**config.mk**
```make
export PLATFORM = ihp-sg13g2
export DESIGN_NAME = serial_digit_adder
export DESIGN_NICKNAME = d
export VERILOG_FILES = /design/src/rtl/serial_digit_adder.sv
export SDC_FILE = /design/constraint.sdc
export NUM_CORES = 1
export LEC_CHECK = 0
export ABC_AREA = 1
export BUFFER_PORTS_ARGS = -buffer_cell sg13g2_buf_2
export CAP_MARGIN = 25
export CORE_MARGIN = 22
export CORE_UTILIZATION = 40
export CTS_CLUSTER_DIAMETER = 50
export CTS_CLUSTER_SIZE = 8
export DETAILED_ROUTE_END_ITERATION = 10
export HOLD_SLACK_MARGIN = 0.12
export PLACE_DENSITY = 0.68
export SLEW_MARGIN = 20
export SYNTH_ARGS = -nofsm -noshare
export SYNTH_HDL_FRONTEND = slang
export SYNTH_SLANG_ARGS = --single-unit
```
**constraint.sdc**
```tcl
create_clock -name clk -period 1.8 [get_ports clk]
set_input_delay 0.54 -clock clk [delete_from_list [all_inputs] [get_ports clk]]
set_output_delay 0.54 -clock clk [all_outputs]
set_load 0.01 [all_outputs]
```
**src/rtl/serial_digit_adder.sv**
```systemverilog
// ============================================================================
// Module   : serial_digit_adder
// Purpose  : Digit-serial adder/subtractor, DIGIT bits per clock, LSB first,
//            valid/ready handshake on operands and result.
// Revision : 1.0 - initial release
// ============================================================================
`default_nettype none

module serial_digit_adder #(
  parameter int WIDTH = 32,
  parameter int DIGIT = 4
) (
  input  logic             clk,
  input  logic             rst,
  input  logic             in_valid,
  output logic             in_ready,
  input  logic [WIDTH-1:0] A,
  input  logic [WIDTH-1:0] B,
  input  logic             Cin,
  input  logic             Sub,
  output logic             out_valid,
  input  logic             out_ready,
  output logic [WIDTH-1:0] S,
  output logic             Cout,
  output logic             V
);

  localparam int NDIG = WIDTH / DIGIT;
  localparam int CW   = (NDIG > 1) ? $clog2(NDIG) : 1;
  localparam logic [CW-1:0] c_last = CW'(NDIG - 1);

  if ((DIGIT < 1) || ((WIDTH % DIGIT) != 0)) begin : g_bad_digit
    $error("serial_digit_adder: WIDTH must be a positive multiple of DIGIT");
  end

  typedef enum logic [1:0] {
    ST_IDLE = 2'd0,
    ST_RUN  = 2'd1,
    ST_DONE = 2'd2
  } state_t;

  state_t            r_state;
  state_t            w_next;
  logic [WIDTH-1:0]  r_a;
  logic [WIDTH-1:0]  r_b;
  logic              r_carry;
  logic [CW-1:0]     r_cnt;
  logic [WIDTH-1:0]  r_s;
  logic              r_cout;
  logic              r_v;

  logic [DIGIT-1:0]  w_a_dig;
  logic [DIGIT-1:0]  w_b_dig;
  logic [DIGIT-1:0]  w_sum;
  logic              w_c_out;
  logic              w_c_msb;
  logic              w_last;

  always_ff @(posedge clk) begin
    if (rst) begin
      r_state <= ST_IDLE;
    end else begin
      r_state <= w_next;
    end
  end

  assign w_last = (r_cnt == c_last);

  always_comb begin
    w_next = r_state;
    case (r_state)
      ST_IDLE: if (in_valid)  w_next = ST_RUN;
      ST_RUN:  if (w_last)    w_next = ST_DONE;
      ST_DONE: if (out_ready) w_next = ST_IDLE;
      default: w_next = ST_IDLE;
    endcase
  end

  // Digit mux built from constant part-selects so every slice stays in range.
  always_comb begin
    w_a_dig = '0;
    w_b_dig = '0;
    for (int k = 0; k < NDIG; k++) begin
      if (r_cnt == CW'(k)) begin
        w_a_dig = r_a[k*DIGIT +: DIGIT];
        w_b_dig = r_b[k*DIGIT +: DIGIT];
      end
    end
  end

  assign {w_c_out, w_sum} = {1'b0, w_a_dig} + {1'b0, w_b_dig} + {{DIGIT{1'b0}}, r_carry};
  // Carry into the top bit of the slice is recovered from the sum bit itself.
  assign w_c_msb = w_a_dig[DIGIT-1] ^ w_b_dig[DIGIT-1] ^ w_sum[DIGIT-1];

  always_ff @(posedge clk) begin
    if (rst) begin
      r_a     <= '0;
      r_b     <= '0;
      r_carry <= 1'b0;
      r_cnt   <= '0;
      r_s     <= '0;
      r_cout  <= 1'b0;
      r_v     <= 1'b0;
    end else begin
      case (r_state)
        ST_IDLE: begin
          if (in_valid) begin
            r_a     <= A;
            r_b     <= B ^ {WIDTH{Sub}};
            r_carry <= Cin ^ Sub;
            r_cnt   <= '0;
          end
        end
        ST_RUN: begin
          for (int k = 0; k < NDIG; k++) begin
            if (r_cnt == CW'(k)) begin
              r_s[k*DIGIT +: DIGIT] <= w_sum;
            end
          end
          r_carry <= w_c_out;
          r_cnt   <= r_cnt + CW'(1);
          if (w_last) begin
            r_cout <= w_c_out;
            r_v    <= w_c_msb ^ w_c_out;
          end
        end
        default: ;
      endcase
    end
  end

  assign in_ready  = (r_state == ST_IDLE);
  assign out_valid = (r_state == ST_DONE);
  assign S         = r_s;
  assign Cout      = r_cout;
  assign V         = r_v;

endmodule

`default_nettype wire
```
* Word-level counts from Yosys, hierarchy flattened
Index checks and enable logic that the tools add are counted.
** Word-level totals
- Register bits after elaboration :: 104
- Word-level logic and storage cells :: 73
- Bits of input ports :: 70
** Operators by class
- Muxes and demuxes :: 24
- Reduce and logical (&&, ||, !) cells :: 14
- Equal/unequal tests :: 12
- Bitwise logic cells :: 5
- Add/sub/neg operators :: 3
** Operator list (number)
- $mux W4 :: 16
- $xor A32 B32 Y32 :: 1
- $reduce_and A2 Y1 :: 10
- $eq A3 B3 Y1 const B :: 4
- $eq A3 B2 Y1 const B :: 2
- $mux W2 :: 3
- $pmux W2 S3 :: 1
- $pmux W3 S2 :: 1
- $add A4 B4 Y5 :: 1
- $add A5 B1 Y5 :: 1
- $ne A2 B2 Y1 const B :: 2
- $xor A1 B1 Y1 :: 4
- $add A3 B1 Y3 const B :: 1
- $eq A3 B1 Y1 const B :: 1
- $logic_not A3 Y1 :: 1
- $mux W3 :: 1
- $reduce_and A3 Y1 :: 1
- $eq A2 B1 Y1 const B :: 1
- $eq A2 B2 Y1 const B :: 1
- $logic_not A2 Y1 :: 1
- $ne A2 B1 Y1 const B :: 1
- $pmux W1 S2 :: 1
- $reduce_bool A2 Y1 :: 1
- $mux W1 :: 1

* Longest topological paths before layout
- Depth after elaboration :: 13
- Mapped depth :: 17
- Depth with buffers taken out :: 16

* Worst setup path before layout
Ideal clock, no wire load.
- Path type :: flip-flop to flip-flop
- Start point :: register r_cnt[0]
- End point :: register r_s[15], in the netlist S[15]
- Period minus slack after synthesis :: 1.501 ns
- Buffers on the path :: 1
- Required time :: 1.664 ns
- Cell stages (with the launch flop) :: 15
- Data arrival time :: 1.364 ns
- Slack :: 0.299 ns
- Path through :: dfrbpq_1 -> buf_16 -> nand2_2 -> nor2_2 -> nand2_1 -> nand2_1 -> nor2_1 -> nor2b_1 -> xnor2_1 -> nand2_1 -> nand2_2 -> nand2_2 -> nand2_2 -> xor2_1 -> a21oi_1
** Between the ends
- Word-level cells in the longest chain between the ends :: 11
- Elaborated cells on any way between the ends :: 27
- Those cells by class :: add/sub (2); eq/ne (7); mux (16); reduce/logical (2)
** Ends and longest elaborated chain
- start, declared :: RTL line 47 : logic [CW-1:0] r_cnt;
- start signal, assigned :: RTL line 121 : r_cnt <= r_cnt + CW'(1);
- $logic_not A3 Y1 :: RTL line 84 : if (r_cnt == CW'(k)) begin
- $mux W4 (8 in a row) :: RTL line 84
- $add A4 B4 Y5 :: RTL line 91 : assign {w_c_out, w_sum} = {1'b0, w_a_dig} + {1'b0, w_b_dig} + {{DIGIT{1'b0}}, r_carry};
- $add A5 B1 Y5 :: RTL line 91
- end signal, assigned by index :: RTL line 117 : r_s[k*DIGIT +: DIGIT] <= w_sum;
- end, declared :: RTL line 48 : logic [WIDTH-1:0] r_s;
Parallel ways exist; a longest one is shown, timed or not.
A chain may end at the register's enable or synchronous reset.

* Worst setup path after layout
- Start point :: register r_cnt[1]
- End point :: register r_s[23], in the netlist S[23]
The elaborated chain is that of the path after synthesis.

==> results.toml <==
[cts]
cts_buffers = 17
clk_pin_slew_ns = 0.03
clock_latency_ns = 0.31
cts_buffer_depth = 2
cts_tree = "built"
cts_root_buf = "buf_8"
numClockSinks = 104
cts.htree.levels = 4

[routing]
drtIter0Drc = 150
wl_metal3_microns = 9119
wl_per_cell_microns = 22.95
metal4_length_microns = 349
post-route-drc-count = 0
drt_pass1_iterations = 4
antenna_left = 0
wl_metal2_microns = 10550
wirelength_microns = 20020
vias = 4497
via_per_inst = 5.157

[worst_setup_path]
reg2reg_slack_ns = 0.16
arrival_ns = 1.80
critPathLaunchType = "flip-flop"
path_class = "flip-flop to flip-flop"
r2r_start = "r_cnt[1]"
timing.rr.end = "S[23]"
required_ns = 1.96
endpoint_kind = "flip-flop"
worst-path-max-fanout = 8
rr_worst_depth = 15

[job]
drv_cap = 0

[hold_path]
hold_path_end = "S[29]"
min-delay-start = "S[29]"
min_path_cells = 2
hold_class = "flip-flop to flip-flop"

[floorplan]
core_sq_mm = 0.02330
io_pins = 106
fp.dieW_microns = 198.2
die_y_microns = 198.2
taps = 0
dieArea_sq_mm = 0.03928
initial_core_util_pct = 40.82
num_rows = 40

[grt]
grt_use_total_pct = 6.908
grt_antenna_before_repair = 0
grt_pass1_wl_microns = 30030
grt_pass1_vias = 4594
grt_max_degree = 17
globalRoute.totalOverflow = 0

[synth]
yosysTopAreaCellShare_pct = 53.58
synth_cell_types = 31
netlist_top_cells_count = "o21ai_1 (109), dfrbpq_1 (104), a21oi_1 (101)"
synthCells = 599
yosys_warnings = 1
synth_area_leader_cell = "dfrbpq_1"
synth_area_leaders = "dfrbpq_1 (54%), o21ai_1 (10%), a21oi_1 (9.6%), xor2_1 (5.2%), inv_1 (4.6%)"
avgSynthCellArea_sq_um = 15.88
synth.most_common_cell = "o21ai_1"
synth-seq-cells = 104
yosysSeqAreaShare_pct = 53.58
syn_area_sq_mm = 0.009509
synth_top_flop_cell = "dfrbpq_1"

[cells_and_area]
drive_gt1_share_pct = 18.23
stdcell_area_sq_mm = 0.01225
antennaDiodeCount = 0
fill_cells = 1407
area_growth_pct = 28.87
final_cells = 872
final_nets = 936

[run_status]
status = "complete, but fails checks"
violations = "fanout limit"

[placement]
place.gp.congestion = 0.5298
post_dp_cell_area_sq_mm = 0.01139
dpl.cell_count = 839
hpwl_microns = 16570
portBuffers = 105

[sta]
hold_viol = 0
fmax_mhz = 611.1
slew_headroom_pct = 85.01
period_needed_ns = 1.636
worstMarginPinSlew_ns = 0.3758
slew_viol_final = 0
fin_crit_sh_pct = 90.91
drv_fanout = 1
setup_tns_ns = 0
finalSetupViolations = 0
skew_ns = 0.01579
holdWs_ns = 0.2886

[power]
power.leakage_uw = 0.7453
power_density_mw_per_mm2 = 476.3
peakVddDrop_mv = 6.124
==> worst max path at each step <==
stage / endpoint / startpoint / depth (start not counted) / slack (ns)
2_1_floorplan: S[15] / r_cnt[0] / 14 / 0.30
3_3_place_gp: S[3] / r_cnt[1] / 14 / 0.09
3_5_place_dp: S[31] / r_cnt[1] / 14 / 0.04
4_1_cts: S[31] / r_cnt[1] / 14 / 0.03
5_1_grt: S[15] / r_cnt[0] / 14 / -0.009
6_report: S[23] / r_cnt[1] / 15 / 0.16
==> metrics by stage <==
| step | total power (uW) | setup slack (ns) | utilization (%) |
|---|---|---|---|
| finish | 5836 | 0.1636 | 52.60 |
| global route | 6038 | -0.009205 | 52.60 |
| CTS | 5877 | 0.02876 | 52.31 |
| detailed placement | 3857 | 0.03816 | 48.90 |
| global placement | 3854 | 0.08696 | 48.90 |
| floorplan | 3654 | 0.2995 | - |
==> area by class of cell <==
class,count,area (sq um),share of cell area [%]
flip-flops and latches,104,5100,41.62
clock inverters,8,43.55,0.3553
tie cells,104,754.8,6.159
repair buffers,178,1539,12.56
clock buffers,17,749.3,6.115
inverters,85,486.3,3.968
multi-input cells,376,3582,29.23
==> routing by layer <==
layer | part of all wire (%) | up-vias | GRT usage (%)
Metal1 | - | 2501 | -
Metal2 | 53 | 1936 | 17.07
Metal3 | 46 | 60 | 11.21
Metal4 | 1.7 | 0 | 0
Metal5 | 0 | - | 0
==> sequential cells by signal, indices dropped and copies added (netlist names) <==
signal   count
S           32
r_a         32
r_b         32
r_cnt        3
r_state      2
Cout         1
V            1
r_carry      1
==> report_power, final <==
group / internal [uW] / total [uW] / switching [uW]
Sequential: 3290 / 3350 / 55.1
Combinational: 190 / 495 / 305
Clock: 1340 / 2000 / 652
==> kinds of logic after synthesis <==
group                     Yosys count  share of synthesized area, %
AOI/OAI and AO/OA                 221                         21.29
buffers and inverters             118                         8.682
other                               1                       0.07632
DFF                               104                         53.58
and+or+nand+nor                   116                         10.42
xor gates and xnor gates           39                         5.953
==> layout by cell type, fill, tap and decap left out, types with 16 or more instances in the layout <==
cell type / instances
o21ai_1: 109
nand2_1: 46
nor2_1: 22
inv_1: 88
tiehi: 104
buf_16: 16
dfrbpq_1: 101
buf_1: 64
xor2_1: 34
a21oi_1: 101
buf_2: 110
==> worst max-delay path, stage by stage, from the launching register on <==
cell      delay [ns]
dfrbpq_2        0.26
nand2_2         0.11
nor2_2          0.18
nand2_1         0.08
nand2_1         0.06
nor2_1          0.05
nand2_2         0.05
nor2_2          0.04
o21ai_1         0.11
nand2_1         0.09
nand2_2         0.06
nand2_2         0.06
nand2_2         0.05
xor2_1          0.11
buf_4           0.13
a21oi_1         0.06
==> repair_timing <==
action	CTS	global route
setup buffers	0	8
endpoints found under the setup margin	0	20
resized for setup	0	4
hold buffers	0	0
No activity file was read; power rests on OpenSTA's default activity.
